--- config.mk ---
export PLATFORM = asap7
export DESIGN_NAME = uw_phase_tracker
export DESIGN_NICKNAME = d
export VERILOG_FILES = /design/src/rtl/uw_phase_tracker.sv
export SDC_FILE = /design/constraint.sdc
export NUM_CORES = 1
export LEC_CHECK = 0
export BUFFER_PORTS_ARGS = -buffer_cell BUFx3_ASAP7_75t_R
export CAP_MARGIN = 15
export CORE_MARGIN = 1.5
export CORE_UTILIZATION = 55
export CORNER = BC
export CTS_CLUSTER_SIZE = 10
export DETAILED_ROUTE_END_ITERATION = 8
export GPL_TIMING_DRIVEN = 0
export PLACE_DENSITY = 0.86
export SLEW_MARGIN = 20
export SYNTH_ARGS = -nofsm -noshare
export SYNTH_HDL_FRONTEND = slang
export SYNTH_SLANG_ARGS = --single-unit
export TNS_END_PERCENT = 5
--- constraint.sdc ---
# times in ps, capacitances in fF
create_clock -name clk -period 749 [get_ports clk]
set_clock_uncertainty 15 [all_clocks]
set_input_delay 112.35 -clock clk [delete_from_list [all_inputs] [get_ports clk]]
set_output_delay 112.35 -clock clk [all_outputs]
set_load 1 [all_outputs]
--- src/rtl/uw_phase_tracker.sv ---
// Unique-word correlator with QPSK phase-ambiguity resolution and frame flywheel.
// A sliding window is scored against all four rotations of the UW; the best rotation qualifies a hit.
//
// state  | meaning
// SEARCH | every full window above threshold is reported and acquires lock
// LOCKED | only the window at the expected frame position is evaluated
module uw_phase_tracker #(
    parameter int UW_LEN    = 16,
    parameter int IDX_W     = 14,
    parameter int SCORE_W   = $clog2(UW_LEN + 1),
    parameter int THRESH    = 14,
    parameter int FRAME_LEN = 64,
    parameter int MISS_MAX  = 3
) (
    input  logic                  clk,
    input  logic                  rst_n,
    input  logic [2*UW_LEN-1:0]   uw_pattern,
    input  logic [1:0]            sym_in,
    input  logic                  sym_valid,
    input  logic                  flush,
    output logic                  uw_hit,
    output logic [1:0]            best_rot,
    output logic [IDX_W-1:0]      match_index,
    output logic [SCORE_W-1:0]    score,
    output logic                  locked,
    output logic                  lock_lost
);

    localparam int FILL_W = $clog2(UW_LEN + 1);
    localparam int FCNT_W = $clog2(FRAME_LEN);
    localparam int MISS_W = $clog2(MISS_MAX + 1);

    localparam logic [0:0] SEARCH = 1'b0;
    localparam logic [0:0] LOCKED = 1'b1;

    logic [2*UW_LEN-1:0]        win;
    logic [2*UW_LEN-1:0]        win_next;
    logic [FILL_W-1:0]          fill_cnt;
    logic [IDX_W-1:0]           sym_idx;
    logic                       s1_vld;
    logic                       s1_full;
    logic [IDX_W-1:0]           s1_idx;
    logic [3:0][SCORE_W-1:0]    s1_score;
    logic [3:0][SCORE_W-1:0]    score_next;
    logic [1:0]                 best_r;
    logic [SCORE_W-1:0]         best_s;
    logic                       qualified;
    logic [0:0]                 state;
    logic [FCNT_W-1:0]          frame_cnt;
    logic [MISS_W-1:0]          miss_cnt;

    // Gray-coded constellation: position index and symbol share the same mapping both ways.
    function automatic logic [1:0] rot_sym(input logic [1:0] s, input logic [1:0] r);
        logic [1:0] p;
        p = {s[1], s[1] ^ s[0]} + r;
        return {p[1], p[1] ^ p[0]};
    endfunction

    // Newest symbol enters at the top so window position j lines up with UW symbol j.
    assign win_next = {sym_in, win[2*UW_LEN-1:2]};

    always_comb begin
        score_next = '0;
        for (int r = 0; r < 4; r++) begin
            for (int j = 0; j < UW_LEN; j++) begin
                if (win_next[2*j +: 2] == rot_sym(uw_pattern[2*j +: 2], 2'(r)))
                    score_next[r] = score_next[r] + SCORE_W'(1);
            end
        end
    end

    always_comb begin
        best_r = 2'd0;
        best_s = s1_score[0];
        for (int r = 1; r < 4; r++) begin
            if (s1_score[r] > best_s) begin
                best_r = 2'(r);
                best_s = s1_score[r];
            end
        end
    end

    assign qualified = s1_vld && s1_full && (best_s >= SCORE_W'(THRESH));
    assign locked    = (state == LOCKED);

    always_ff @(posedge clk or negedge rst_n) begin
        if (!rst_n) begin
            win      <= '0;
            fill_cnt <= '0;
            sym_idx  <= '0;
            s1_vld   <= 1'b0;
            s1_full  <= 1'b0;
            s1_idx   <= '0;
            s1_score <= '0;
        end else if (flush) begin
            win      <= '0;
            fill_cnt <= '0;
            sym_idx  <= '0;
            s1_vld   <= 1'b0;
            s1_full  <= 1'b0;
            s1_idx   <= '0;
            s1_score <= '0;
        end else begin
            s1_vld <= sym_valid;
            if (sym_valid) begin
                win      <= win_next;
                sym_idx  <= sym_idx + IDX_W'(1);
                s1_idx   <= sym_idx;
                s1_score <= score_next;
                s1_full  <= (fill_cnt >= FILL_W'(UW_LEN - 1));
                if (fill_cnt != FILL_W'(UW_LEN))
                    fill_cnt <= fill_cnt + FILL_W'(1);
            end
        end
    end

    always_ff @(posedge clk or negedge rst_n) begin
        if (!rst_n) begin
            state       <= SEARCH;
            frame_cnt   <= '0;
            miss_cnt    <= '0;
            uw_hit      <= 1'b0;
            lock_lost   <= 1'b0;
            best_rot    <= '0;
            match_index <= '0;
            score       <= '0;
        end else if (flush) begin
            state       <= SEARCH;
            frame_cnt   <= '0;
            miss_cnt    <= '0;
            uw_hit      <= 1'b0;
            lock_lost   <= 1'b0;
            best_rot    <= '0;
            match_index <= '0;
            score       <= '0;
        end else begin
            uw_hit    <= 1'b0;
            lock_lost <= 1'b0;
            if (s1_vld) begin
                case (state)
                    SEARCH: begin
                        if (qualified) begin
                            uw_hit      <= 1'b1;
                            best_rot    <= best_r;
                            score       <= best_s;
                            match_index <= s1_idx - IDX_W'(UW_LEN - 1);
                            state       <= LOCKED;
                            miss_cnt    <= '0;
                            frame_cnt   <= FCNT_W'(FRAME_LEN - 1);
                        end
                    end
                    default: begin
                        // Frame counter counts evaluated windows down to the expected UW position.
                        if (frame_cnt != '0) begin
                            frame_cnt <= frame_cnt - FCNT_W'(1);
                        end else if (qualified) begin
                            uw_hit      <= 1'b1;
                            best_rot    <= best_r;
                            score       <= best_s;
                            match_index <= s1_idx - IDX_W'(UW_LEN - 1);
                            miss_cnt    <= '0;
                            frame_cnt   <= FCNT_W'(FRAME_LEN - 1);
                        end else if (miss_cnt == MISS_W'(MISS_MAX - 1)) begin
                            lock_lost <= 1'b1;
                            state     <= SEARCH;
                            miss_cnt  <= '0;
                        end else begin
                            miss_cnt  <= miss_cnt + MISS_W'(1);
                            frame_cnt <= FCNT_W'(FRAME_LEN - 1);
                        end
                    end
                endcase
            end
        end
    end

endmodule
=== After elaboration in Yosys (flattened, before gate mapping) ===
Cells that the tools add are included.

* Add/subtract/negate cells: 113
* Magnitude comparators: 5
* Eq/ne operators: 68
* Muxes and demuxes: 130
* Bitwise operators: 80
* Reductions and logical operators: 11

{| class="wikitable"
|+ Operator list
! kind !! count
|-
| 2-to-1 mux 5 bit || 71
|-
| adder 5 x 1 -> 5 bit (second input constant) || 61
|-
| == test 2 bit || 64
|-
| 2-to-1 mux 14 bit || 9
|-
| bitwise XOR 1 bit || 80
|-
| adder 2 bit (second input constant) || 32
|-
| 2-to-1 mux 32 bit || 2
|-
| 2-to-1 mux 6 bit || 7
|-
| 2-to-1 mux 20 bit || 2
|-
| adder 2 x 1 -> 2 bit (second input constant) || 17
|-
| 2-to-1 mux 2 bit || 14
|-
| 2-to-1 mux 1 bit || 25
|-
| greater-than comparator 5 bit || 3
|-
| adder 14 x 1 -> 14 bit (second input constant) || 1
|-
| subtractor 14 x 4 -> 14 bit (second input constant) || 1
|-
| >= comparator 5 x 4 -> 1 bit (second input constant) || 2
|-
| AND reduction 3 bit || 2
|-
| nonzero test 2 bit || 3
|-
| nonzero test 6 bit || 1
|-
| subtractor 6 x 1 -> 6 bit (second input constant) || 1
|-
| inequality test 5 bit (second input constant) || 1
|-
| inequality test 4 bit (second input constant) || 1
|-
| AND reduction 2 bit || 2
|-
| inequality test 3 bit (second input constant) || 1
|-
| 3 further kinds || 4
|}

* Register bits: 119
* Input bits: 38
* Output and inout bits: 24
* Logic and storage cells: 425

=== Longest topological paths before layout ===
Gate-level depths: netlist (run 1).

* Word-level depth: 37
* Mapped depth: 22
* Mapped depth without buffers: 21

=== Worst setup path before layout (run 1) ===
Ideal clock, no wire load.

* Path kind: input -> register
* Start: in uw_pattern[1]
* End: reg s1_score[13] in the netlist's numbering
* Library setup time: 14.8 ps
* Arrival time: 653.6 ps
* Data required time: 719.2 ps
* Setup slack: 65.6 ps
* Stages: 20
* Buffers on the path: 0
* Cells stage by stage: XNOR2x2 NAND2x1 XOR2x2 XOR2x2 FAx1 XNOR2x2 FAx1 INVx1 FAx1 XNOR2x2 XNOR2x2 XOR2x2 INVx1 FAx1 AND2x2 AND2x2 OA21x2 XOR2x2 AO21x1 AO22x1

* Longest elaborated chain between the ends: 37

{| class="wikitable"
|+ RTL lines
! element !! RTL line !! RTL
|-
| start: declaration || 17 || <nowiki>input logic [2*UW_LEN-1:0] uw_pattern,</nowiki>
|-
| bitwise XOR 1 bit || 55 || <nowiki>p = {s[1], s[1] ^ s[0]} + r;</nowiki>
|-
| adder 2 bit (*) || 55 ||
|-
| bitwise XOR 1 bit || 56 || <nowiki>return {p[1], p[1] ^ p[0]};</nowiki>
|-
| == test 2 bit (*) || 66 || <nowiki>if (win_next[2*j +: 2] == rot_sym(uw_pattern[2*j +: 2], 2'(r)))</nowiki>
|-
| 2-to-1 mux 1 bit (*) || 66 ||
|-
| adder 5 x 1 -> 5 bit || 67 || <nowiki>score_next[r] = score_next[r] + SCORE_W'(1);</nowiki>
|-
| 2-to-1 mux 5 bit (*) || 66 ||
|-
| adder 5 x 1 -> 5 bit || 67 ||
|-
| (+21 left out) || - ||
|-
| adder 5 x 1 -> 5 bit || 67 ||
|-
| 2-to-1 mux 5 bit (*) || 66 ||
|-
| adder 5 x 1 -> 5 bit || 67 ||
|-
| 2-to-1 mux 5 bit (*) || 66 ||
|-
| adder 5 x 1 -> 5 bit || 67 ||
|-
| 2-to-1 mux 5 bit (*) || 66 ||
|-
| 2-to-1 mux 20 bit (*) || 105 || <nowiki>if (sym_valid) begin</nowiki>
|-
| 2-to-1 mux 20 bit (*) || 95 || <nowiki>end else if (flush) begin</nowiki>
|-
| end signal: assignment || 109 || <nowiki>s1_score <= score_next;</nowiki>
|-
| end: declaration || 43 || <nowiki>logic [3:0][SCORE_W-1:0] s1_score;</nowiki>
|}

Every way passes the cells marked *; elsewhere a longest branch is shown, timed or not. The select of a mux whose other input is x is not followed.
A chain may end at the register's enable or synchronous reset.

=== Worst setup path in the final report (run 1) ===
* Start: in uw_pattern[4]
* End: reg s1_score[13] in the netlist's numbering

* Longest elaborated chain between the ends: 33

{| class="wikitable"
|+ RTL lines
! element !! RTL line
|-
| bitwise XOR 1 bit (*) || 55
|-
| adder 2 bit (*) || 55
|-
| bitwise XOR 1 bit || 56
|-
| == test 2 bit (*) || 66
|-
| 2-to-1 mux 5 bit (*) || 66
|-
| adder 5 x 1 -> 5 bit || 67
|-
| 2-to-1 mux 5 bit (*) || 66
|-
| adder 5 x 1 -> 5 bit || 67
|-
| (+17 left out) || -
|-
| adder 5 x 1 -> 5 bit || 67
|-
| 2-to-1 mux 5 bit (*) || 66
|-
| adder 5 x 1 -> 5 bit || 67
|-
| 2-to-1 mux 5 bit (*) || 66
|-
| adder 5 x 1 -> 5 bit || 67
|-
| 2-to-1 mux 5 bit (*) || 66
|-
| 2-to-1 mux 20 bit (*) || 105
|-
| 2-to-1 mux 20 bit (*) || 95
|}

Marked as above.

==> summary.txt, run 1 <==
Critical path
  • Worst setup SP type: input pin
  • Arrival @ worst endpoint: 706 ps
  • Critical path type: in -> reg
  • Worst Setup End Kind: register
  • CP required: 778 ps
  • Maximum fanout along the worst path: 5

Final layout
  • FF/Latch Area: 44.4 um^2
  • Diode count: 0
  • Multi-input gate area: between 80 and 90 um^2
  • Area delta synth->final: 14.3%
  • Filler cell count: 1233
  • Layout Utilization: 63.9%
  • Proportion of layout cells with a drive suffix above 1: about two fifths
  • Total Nets Final: 1311

Yosys
  • Cell variety after synth: 52
  • Synth Area per Inst: 0.136 um^2
  • Post-Syn Instances: ~1100
  • Synth Register Bits: between 100 and 150
  • Sequential-to-total area share from yosys stat: 31.0%
  • Most frequent cells after synthesis: INVx1, DFFASRHQNx1, NAND2x1
  • Count leader, synth: INVx1
  • FFs w/ async S/R, synth: 100%
  • Dominant cell type by area after synthesis: DFFASRHQNx1
  • Most used DFF post-synth: DFFASRHQNx1
  • Synth top area cells: DFFASRHQNx1, XNOR2x2, XOR2x2
  • Ys Warns: 1
  • Post-synth top area share: 31.0%
  • Synthesized area: 143 um^2

Timing
  • Tcrit/Tclk final: 90.4%
  • Hold WS: 31.1 ps
  • Final setup violation count: 0
  • Final Max Slew Viols: 0
  • RSZ-0062 raised after global routing: false
  • Slew @ Worst Pin: 111 ps
  • Hold Vio Cnt, Final: 0
  • Setup TNS: 0 ps
  • Final min period: 677 ps
  • F_max: around 1500 MHz
  • Max-slew headroom: 65.4%

Die
  • Die Width: ~19 um
  • Height of the die: 19.1 um
  • Full die area: around 370 um^2
  • Starting Density: ~56%
  • Placeable Area: 256 um^2
  • # IOs: 62
  • Cell row count: 59

Clock network
  • Number of CTS-inserted buffers: 17
  • Hold buffers post-CTS: 0
  • Clock latency on the worst-skew pair: 62 ps
  • TritonCTS clock tree: done
  • Root Driver: BUFx4
  • PostCTS Resize Cnt: 0
  • Htree depth: 4
  • Longest Clk Path Bufs: 2
  • Clock sinks: 117
  • Post-CTS Setup Inserts: 0
  • CTS clk-pin slew, worst paths: 11 ps

GRT
  • Number of global-route vias before repair: 9460
  • First-pass GRT wire length: 4510 um
  • Largest net degree at the start of global routing: 52
  • GR Util All Layers: 9.29%
  • Total gr overflow: 0

Route
  • DR DRC count: 0
  • Routed wire length: 2790 um
  • Drt first pass iters: 4
  • Antenna viol nets, final: 0
  • Vias per inst: 7.28
  • Drt wl/cell: 2.02 um
  • Initial DRC count: about 250
  • Via count: 10041

Power and ir drop
  • Max VDD drop: 5670 uV
  • P per Cell Area: 10300 mW/mm^2
  • Leak pwr: 101 nW

Outcome
  • Status: finished clean

Place
  • HPWL Detailed: around 2200 um
  • I/O Buffers: 60
  • GPL Wtd Cong: about 0.58

Min path
  • Hold Crit Class: reg -> reg

Job
  • Max_cap viols: 0
-- final cells by class --
cell class                      instances  share of cell area, %
Clock buffer                           22                   2.73
Multi-Input combinational cell        765                   54.8
Clock inverter                         10                  0.971
Inverter                              123                   3.33
Tie cell                              117                   3.13
Timing Repair Buffer                   62                   3.60
Sequential cell                       117                   27.1
Buffer                                 45                   2.25
Tap cell                              118                   2.10
-- cell families after synthesis --
group,count (synthesis),share of synthesized area (%)
AO/OA/AOI/OAI,212,17.3
buffers and inverters,168,6.38
adder cells (fa/ha/maj),38,4.75
AND/OR/NAND/NOR,356,22.7
flip-flops,117,31.0
other,1,0.0305
XOR/XNOR,159,17.8
-- cell usage in the layout (no fill, tap or decap), types with 4 or more instances in the layout --
cell type,n
BUFx10,16
DFFASRHQNx1,117
AO21x1,37
MAJx2,13
AND4x1,15
BUFx6f,5
AND2x2,58
NOR2x1,44
OA21x2,21
OR2x2,37
OR3x1,37
NOR3x1,5
AO32x1,17
INVx1,118
XNOR2x2,96
OA211x2,65
TIEHIx1,117
AO21x2,4
OR4x2,4
FAx1,25
INVx2,5
OAI22x1,5
AND3x1,34
BUFx12,4
NAND2x1,100
AO22x1,10
OAI21x1,19
INVx4,6
BUFx3,63
XOR2x2,62
AO221x1,6
AOI21x1,10
OR4x1,8
BUFx2,37
-- routing by layer --
metal / global-route usage [%] / up-vias / wire length, um
M1: - / 3757 / -
M4: 2.05 / 71 / 294
M2: 19.6 / 5555 / 892
M6: 0 / 0 / 0
M7: 0 / - / 0
M3: 21.0 / 658 / 1540
M5: 2.08 / 0 / 69
-- power by group --
group / switching [mW] / internal, mW / total, mW / leakage (nW)
registers: 0.0303 / 0.182 / 0.213 / 12.2
clock network: 0.114 / 0.177 / 0.291 / 5.03
logic: 0.549 / 0.637 / 1.19 / 83.4
-- state kept, by name (all words and copies together) (netlist names) --
signal / flops
s1_vld: 1
win: 30
locked: 1
miss_cnt: 2
s1_score: 20
match_index: 14
sym_idx: 14
s1_idx: 14
frame_cnt: 6
uw_hit: 1
best_rot: 2
s1_full: 1
lock_lost: 1
score: 5
fill_cnt: 5
-- metrics by stage --
stage	setup slack (ps)	power (mW)	std cells	cell area, um^2
floorplan	65.6	1.29	1167	148
global placement	26.5	1.38	1345	157
detailed placement	15.3	1.39	1347	158
CTS	74.7	1.69	1379	164
global route	51.9	1.75	1379	164
finish	72.0	1.69	1379	164
-- critical path: stages --
cell and delay (ps):
BUFx3 12, XNOR2x2 29, NAND2x1 15, XOR2x2 27, XOR2x2 26, FAx1 78
XNOR2x2 40, FAx1 33, INVx1 21, FAx1 62, XNOR2x2 30, XNOR2x2 27
XOR2x2 28, INVx1 11, FAx1 42, AND2x2 26, AND2x2 17, OA21x2 14
XOR2x2 23, AO21x1 11, AO22x1 16
-- worst paths after layout --
| path | from | endpoint | slack (ps) | cells after the start |
|---|---|---|---|---|
| max | uw_pattern[4] | s1_score[13] | 72 | 21 |
| min | s1_score[1] | s1_score[1] | 31 | 1 |
| max reg2reg | win[6] | s1_score[13] | 73 | 20 |
| min reg2reg | s1_score[1] | s1_score[1] | 31 | 1 |
| max in group asynchronous | rst_n | sym_idx[5] | 577 | 3 |
| min in group asynchronous | rst_n | frame_cnt[2] | 38 | 1 |
Note: power is estimated with default switching activity, not from simulation.
==> run 2, diff against run 1 <==
Settings changed: ABC_AREA set to 1, REMOVE_ABC_BUFFERS set to 1, SETUP_SLACK_MARGIN set to 15.0.
==> run 2 against run 1 <==
- cell area up 3.9%
- register-to-register slack worse by 29 ps
- first-iteration DRC count down 33%
- clock power down 8.2%
- non-clock buffer count down 40
- wire length down 7.0%
- area after synthesis up 6.4%
- sequential power down 10%
- die area up 5.3%
- total power down 26%
- largest cell class unchanged
==> summary.txt, run 2 <==
Outcome
  • Status: finished clean (unchanged)

Final layout
  • Commonest cells after routing, fill and taps aside: INVx1, NAND2x1, DFFASRHQNx1, TIEHIx1, XOR2x2 (was INVx1, DFFASRHQNx1, TIEHIx1)
  • Finished Cell Area: 170 um^2 (was 164 um^2)
  • Max reg flops: 30 (unchanged)
  • Top reg by flops: win (unchanged)
  • Proportion of layout cells with a drive suffix above 1: 24.7% (was 41.6%)
  • Area delta synth->final: 11.6% (was 14.3%)
  • Diode count: 0 (unchanged)
  • Total Nets Final: 1421 (was 1311)
  • Largest regs: win (30), s1_score (20) (unchanged)
  • Most common cell after layout, fill and taps aside: INVx1 (unchanged)

Yosys
  • Sequential-to-total area share from yosys stat: 29.1% (was 31.0%)
  • Synthesized area: 152 um^2 (was 143 um^2)
  • Count leader, synth: INVx1 (unchanged)
  • Synth Area per Inst: 0.128 um^2 (was 0.136 um^2)
  • Dominant cell type by area after synthesis: DFFASRHQNx1 (unchanged)
  • Most used DFF post-synth: DFFASRHQNx1 (unchanged)
  • Most frequent cells after synthesis: INVx1, NAND2x1, DFFASRHQNx1 (was INVx1, DFFASRHQNx1, NAND2x1)
  • Post-synth top area share: 29.1% (was 31.0%)
  • Synth Register Bits: 117 (unchanged)
  • Synth top area cells: DFFASRHQNx1, XOR2x2, NAND2x1 (was DFFASRHQNx1, XNOR2x2, XOR2x2)
  • Ys Warns: 1 (unchanged)
  • Post-Syn Instances: 1189 (was 1051)
  • Cell variety after synth: 38 (was 52)
  • FFs w/ async S/R, synth: 100% (unchanged)

Power and ir drop
  • Leak pwr: 97.7 nW (was 101 nW)
  • Max VDD drop: 4290 uV (was 5670 uV)
  • P per Cell Area: 7380 mW/mm^2 (was 10300 mW/mm^2)

Place
  • GPL Wtd Cong: 0.551 (was 0.576)
  • I/O Buffers: 61 (was 60)
  • HPWL Detailed: 2090 um (was 2210 um)
  • Placed Area: 165 um^2 (was 158 um^2)

Die
  • Starting Density: 55.8% (was 55.9%)
  • # IOs: 62 (unchanged)
  • Placeable Area: 273 um^2 (was 256 um^2)
  • Height of the die: 19.6 um (was 19.1 um)
  • Cell row count: 61 (was 59)
  • Die Width: 19.6 um (was 19.1 um)
  • Full die area: 386 um^2 (was 366 um^2)

Timing
  • F_max: 1420 MHz (was 1480 MHz)
  • RSZ-0062 raised after global routing: false (unchanged)
  • Final Max Slew Viols: 0 (unchanged)
  • Max-slew headroom: 41.5% (was 65.4%)
  • Final setup violation count: 0 (unchanged)
  • Slew @ Worst Pin: 187 ps (was 111 ps)
  • Setup TNS: 0 ps (unchanged)
  • Hold Vio Cnt, Final: 0 (unchanged)
  • Final min period: 705 ps (was 677 ps)
  • Tcrit/Tclk final: 94.2% (was 90.4%)

GRT
  • Largest net degree at the start of global routing: 54 (was 52)
  • GRT M4 Usage: 2.10% (was 2.05%)
  • M3 GRT Util: 19.4% (was 21.0%)
  • Total gr overflow: 0 (unchanged)
  • M2 usage: 17.3% (was 19.6%)
  • Number of global-route vias before repair: 9882 (was 9460)
  • First-pass GRT wire length: 4400 um (was 4510 um)
  • GR Util All Layers: 8.41% (was 9.29%)
  • Busiest metal layer after global routing: M3 (unchanged)

Clock network
  • TritonCTS clock tree: done (unchanged)
  • Post-CTS Setup Inserts: 0 (unchanged)
  • Root Driver: BUFx4 (unchanged)
  • Number of CTS-inserted buffers: 17 (unchanged)
  • Clock latency on the worst-skew pair: 63 ps (was 62 ps)
  • PostCTS Resize Cnt: 0 (unchanged)
  • Htree depth: 4 (unchanged)
  • CTS clk-pin slew, worst paths: 12 ps (was 11 ps)
  • Longest Clk Path Bufs: 2 (unchanged)
  • Clock sinks: 117 (unchanged)

Route
  • DR DRC count: 0 (unchanged)
  • Routed wire length: 2600 um (was 2790 um)
  • Antenna viol nets, final: 0 (unchanged)
  • Drt first pass iters: 4 (unchanged)
  • Vias per inst: 6.75 (was 7.28)
  • Initial DRC count: 169 (was 253)
  • Via count: 10067 (was 10041)
  • Drt wl/cell: 1.74 um (was 2.02 um)

Job
  • Max_cap viols: 0 (unchanged)

Critical path
  • Maximum fanout along the worst path: 5 (unchanged)
  • Slowest-stage cell, CP: DFFASRHQNx1 (was FAx1)
  • Worst setup SP type: register (was input pin)
  • Worst Setup End Kind: register (unchanged)
  • Arrival @ worst endpoint: 737 ps (was 706 ps)
  • Critical-path cell list: XOR2x2 > NAND2x1 > XOR2x2 > XOR2x2 > XOR2x2 > FAx1 > INVx1 > FAx1 > INVx1 > FAx1 > INVx1 > FAx1 > INVx1 > FAx1 > XOR2x2 > AND2x2 > INVx1 > NOR2x1 > INVx1 > AOI21x1 > NOR2x1 > OAI21x1 (was BUFx3 > XNOR2x2 > NAND2x1 > XOR2x2 > XOR2x2 > FAx1 > XNOR2x2 > FAx1 > INVx1 > FAx1 > XNOR2x2 > XNOR2x2 > XOR2x2 > INVx1 > FAx1 > AND2x2 > AND2x2 > OA21x2 > XOR2x2 > AO21x1 > AO22x1)
  • Worst path max stage delay: 59 ps (was 78 ps)
  • Crit path top cell by count: INVx1
  • Critical path type: reg -> reg (was in -> reg)
  • CP required: 780 ps (was 778 ps)

Min path
  • Hold Crit Class: reg -> reg (unchanged)
-- run 2: cell count changes in the layout (fill, tap and decap cells not counted), moves of 36 or more --
cell	delta
INVx1	+93
OA211x2	-62
OAI21x1	+58
XNOR2x2	-47
AOI21x1	+48
BUFx2	-36
-- run 2: layout make-up --
type                    count  area [um^2]
repair buffers             67         6.85
well taps                 122         3.56
clock inverters            10        0.860
multi-input cells         821         95.6
clock buffers              21         4.08
tie cells                 117         5.12
inverters                 217         9.61
fillers                  1321          103
flip-flops and latches    117         44.4
-- run 2: power by group --
| part | internal (mW) | switching, mW |
|---|---|---|
| Combinational | 0.325 | 0.472 |
| Clock | 0.160 | 0.108 |
| Sequential | 0.174 | 0.0173 |
-- run 2: worst max-delay path, delay by kind of cell, from the launching register on --
| kind | cells | cell delay, ps |
|---|---|---|
| buffers and inverters | 6 | 106 |
| and+or+nand+nor | 4 | 55 |
| adders and majority gates | 5 | 273 |
| DFF | 1 | 59 |
| AOI/OAI and AO/OA | 2 | 26 |
| xor gates and xnor gates | 5 | 151 |
-- run 2: logic make-up (layout without fill, tap and decap cells) --
kind of cell    count (synthesis)  after routing  share of synthesized area (%)
fa+ha+maj                      27             27                           3.52
buf+inv                       250            315                           8.09
simple gates                  387            387                           24.5
xor+xnor                      134            134                           14.1
other cells                     1            117                         0.0287
compound gates                273            273                           20.6
flops                         117            117                           29.1
-- run 2: timing repair --
item / 4_1_cts / 5_1_grt
hold buffers: 0 / 0
endpoints found under the setup margin: 0 / 1
endpoints found under the hold margin: 0 / 0
-- run 2: worst paths after layout --
path | startpoint | end | slack [ps] | depth (start not counted)
worst max register to register | win[4] | s1_score[3] | 44 | 22
worst min-delay path | sym_idx[5] | s1_idx[5] | 21 | 1
worst min register to register | sym_idx[5] | s1_idx[5] | 21 | 1
worst max-delay path | win[4] | s1_score[3] | 44 | 22
max in group asynchronous | rst_n | win[21] | 571 | 3
min in group asynchronous | rst_n | frame_cnt[2] | 46 | 1
-- run 2: through the flow --
step                      util, %  setup WS, ps  power [mW]  hold WS [ps]  std cells
after floorplan                 -          57.1       0.912          21.4       1272
after global placement       59.9         -4.39       0.978          22.2       1455
after detailed placement     60.3         -16.2       0.991          22.9       1459
after CTS                    62.1          39.7        1.26          21.4       1490
after global routing         62.3          16.6        1.30          21.9       1492
final                        62.3          43.8        1.26          21.2       1492
-- run 2: metal layers --
layer	vias to the layer above	part of all wire [%]	routed length [um]
M6	0	0	0
M1	3986	-	-
M4	57	7.4	191
M2	5584	34	888
M5	0	2.0	52
M3	440	56	1460
M7	-	0	0
==> run 3, diff against run 2 <==
Settings changed: CAP_MARGIN 15 to 5, CORE_UTILIZATION 55 to 50, PLACE_DENSITY 0.86 to 0.8.
Clock period 749 ps to 840 ps, I/O delays scaled along.
==> run 3 against run 2 <==
- non-clock buffer count stayed put
- flip-flop and latch count stayed put
- cell count is 0.47% higher
- critical path type is now in -> reg
- largest power group unchanged
==> summary.txt, run 3 (synthesized netlist as in run 2, its figures left out) <==
Die
  • Starting Density: 50.6% (was 55.8%)
  • Height of the die: 20.5 um (was 19.6 um)
  • Cell row count: 64 (was 61)
  • Full die area: 418 um^2 (was 386 um^2)
  • Placeable Area: 301 um^2 (was 273 um^2)
  • # IOs: 62 (unchanged)
  • Die Width: 20.5 um (was 19.6 um)

Clock network
  • Post-CTS Setup Inserts: 0 (unchanged)
  • Longest Clk Path Bufs: 2 (unchanged)
  • Hold buffers post-CTS: 0 (unchanged)
  • Number of CTS-inserted buffers: 17 (unchanged)
  • Root Driver: BUFx4 (unchanged)
  • TritonCTS clock tree: done (unchanged)
  • Clock latency on the worst-skew pair: 63 ps (about the same)
  • PostCTS Resize Cnt: 0 (unchanged)
  • Clock sinks: 117 (unchanged)
  • CTS clk-pin slew, worst paths: 12 ps (about the same)
  • Htree depth: 4 (unchanged)

Critical path
  • WP buf/inv: 7 (was 6)
  • Slowest-stage cell, CP: FAx1 (was DFFASRHQNx1)
  • Worst path max stage delay: 59 ps (about the same)
  • CP required: 868 ps (was 780 ps)
  • Worst Setup End Kind: register (unchanged)
  • Maximum fanout along the worst path: 3 (was 5)
  • Worst setup SP type: input pin (was register)
  • Critical-path cell list: BUFx3 > XOR2x2 > NAND2x1 > XOR2x2 > XOR2x2 > XOR2x2 > FAx1 > INVx1 > FAx1 > INVx1 > FAx1 > INVx1 > FAx1 > INVx1 > FAx1 > XOR2x2 > AND2x2 > INVx1 > NOR2x1 > INVx1 > AOI21x1 > NOR2x1 > OAI21x1 (was XOR2x2 > NAND2x1 > XOR2x2 > XOR2x2 > XOR2x2 > FAx1 > INVx1 > FAx1 > INVx1 > FAx1 > INVx1 > FAx1 > INVx1 > FAx1 > XOR2x2 > AND2x2 > INVx1 > NOR2x1 > INVx1 > AOI21x1 > NOR2x1 > OAI21x1)
  • CP top delay family: adder cells (unchanged)
  • Crit path top cell by count: INVx1 (unchanged)
  • Critical path type: in -> reg (was reg -> reg)
  • Arrival @ worst endpoint: 739 ps (was 737 ps)

Final layout
  • Proportion of layout cells with a drive suffix above 1: 24.7% (about the same)
  • Largest regs: win (30), s1_score (20) (unchanged)
  • Top reg by flops: win (unchanged)
  • Max reg flops: 30 (unchanged)
  • Total Nets Final: 1421 (unchanged)
  • Commonest cells after routing, fill and taps aside: INVx1, NAND2x1, DFFASRHQNx1, TIEHIx1, XOR2x2 (unchanged)
  • Diode count: 0 (unchanged)
  • Most common cell after layout, fill and taps aside: INVx1 (unchanged)
  • Area delta synth->final: 11.8% (was 11.6%)

Timing
  • Final setup violation count: 0 (unchanged)
  • Tcrit/Tclk final: between 80% and 90%
  • Final Max Slew Viols: 0 (unchanged)
  • Setup TNS: 0 ps (unchanged)
  • Hold Vio Cnt, Final: 0 (unchanged)
  • Worst setup margin: 129 ps (was 43.8 ps)
  • Final min period: between 700 and 800 ps
  • RSZ-0062 raised after global routing: false (unchanged)
  • Slew @ Worst Pin: 186 ps (was 187 ps)
  • Max-slew headroom: 42.0% (was 41.5%)
  • F_max: 1410 MHz

Route
  • M4 wire len: 185 um (was 191 um)
  • Drt wl/cell: 1.72 um (was 1.74 um)
  • Max layer used: M5 (unchanged)
  • Initial DRC count: 226 (was 169)
  • Routed wire length: 2580 um (was 2600 um)
  • Vias per inst: 6.73 (was 6.75)
  • Drt first pass iters: 4 (unchanged)
  • M2 WL: 907 um (was 888 um)
  • Via count: 10089 (was 10067)
  • DR DRC count: 0 (unchanged)
  • Routed wl M3: 1430 um (was 1460 um)
  • Antenna viol nets, final: 0 (unchanged)

GRT
  • Largest net degree at the start of global routing: 54 (unchanged)
  • Number of global-route vias before repair: 9654 (was 9882)
  • Total gr overflow: 0 (unchanged)
  • GR Util All Layers: 7.81% (was 8.41%)
  • First-pass GRT wire length: 4340 um (was 4400 um)

Job
  • Max_cap viols: 0 (unchanged)

Place
  • HPWL Detailed: 2090 um (about the same)
  • I/O Buffers: 61 (unchanged)
  • Pre-CTS setup slack: 66.3 ps (was -16.2 ps)
  • GPL Wtd Cong: 0.547 (was 0.551)

Power and ir drop
  • P per Cell Area: 6580 mW/mm^2 (was 7380 mW/mm^2)
  • Max VDD drop: 2540 uV (was 4290 uV)
  • Leak pwr: 97.7 nW (about the same)

Min path
  • Hold Crit Class: reg -> reg (unchanged)

Outcome
  • Status: finished clean (unchanged)
==> run 3: power by group <==
| group | total, mW | internal [mW] | switching, mW |
|---|---|---|---|
| sequential | 0.170 | 0.155 | 0.0155 |
| combinational | 0.709 | 0.290 | 0.419 |
| clock | 0.241 | 0.144 | 0.0976 |
==> run 3: worst reg2reg max path: stages, from the launching register on <==
cell and delay, ps:
DFFASRHQNx1 59, XOR2x2 31, NAND2x1 14, XOR2x2 31, XOR2x2 29, XOR2x2 28, FAx1 52, INVx1 18
FAx1 57, INVx1 23, FAx1 52, INVx1 24, FAx1 60, INVx1 23, FAx1 51, XOR2x2 35
AND2x2 15, INVx1 8, NOR2x1 13, INVx1 12, AOI21x1 15, NOR2x1 11, OAI21x1 10
==> run 3: path summary, 6_finish.rpt <==
path / start / slack [ps] / end / depth (start not counted)
max in group asynchronous: rst_n / 657 / win[25] / 3
worst min-delay path: sym_idx[8] / 21 / s1_idx[8] / 1
min in group asynchronous: rst_n / 58 / frame_cnt[3] / 1
worst min register to register: sym_idx[8] / 21 / s1_idx[8] / 1
worst max register to register: win[5] / 139 / s1_score[3] / 22
worst max-delay path: uw_pattern[3] / 129 / s1_score[3] / 23
==> run 3: through the flow <==
step | power [mW] | utilization (%) | std cells | instance area [um^2] | hold WS [ps]
6_report | 1.12 | 56.5 | 1499 | 170 | 21.4
5_1_grt | 1.16 | 56.5 | 1499 | 170 | 21.7
4_1_cts | 1.12 | 56.3 | 1497 | 170 | 21.6
3_5_place_dp | 0.883 | 54.7 | 1465 | 165 | 23.1
3_3_place_gp | 0.871 | 54.3 | 1461 | 164 | 22.1
2_1_floorplan | 0.813 | - | 1272 | 155 | 21.4
==> run 3: area by class of cell <==
| class | count | area [um^2] |
|---|---|---|
| Clock buffer | 22 | 4.16 |
| Fill cell | 1522 | 131 |
| Timing Repair Buffer | 67 | 6.82 |
| Tie cell | 117 | 5.12 |
| Inverter | 217 | 9.61 |
| Tap cell | 128 | 3.73 |
| Multi-Input combinational cell | 821 | 95.6 |
| Sequential cell | 117 | 44.4 |
| Clock inverter | 10 | 0.846 |
==> run 3: metal layers <==
| layer | vias to the layer above | track usage [%] |
|---|---|---|
| M1 | 3988 | - |
| M2 | 5634 | 16.3 |
| M3 | 409 | 17.8 |
| M4 | 58 | 1.83 |
| M5 | 0 | 1.70 |
| M6 | 0 | 0 |
| M7 | - | 0 |
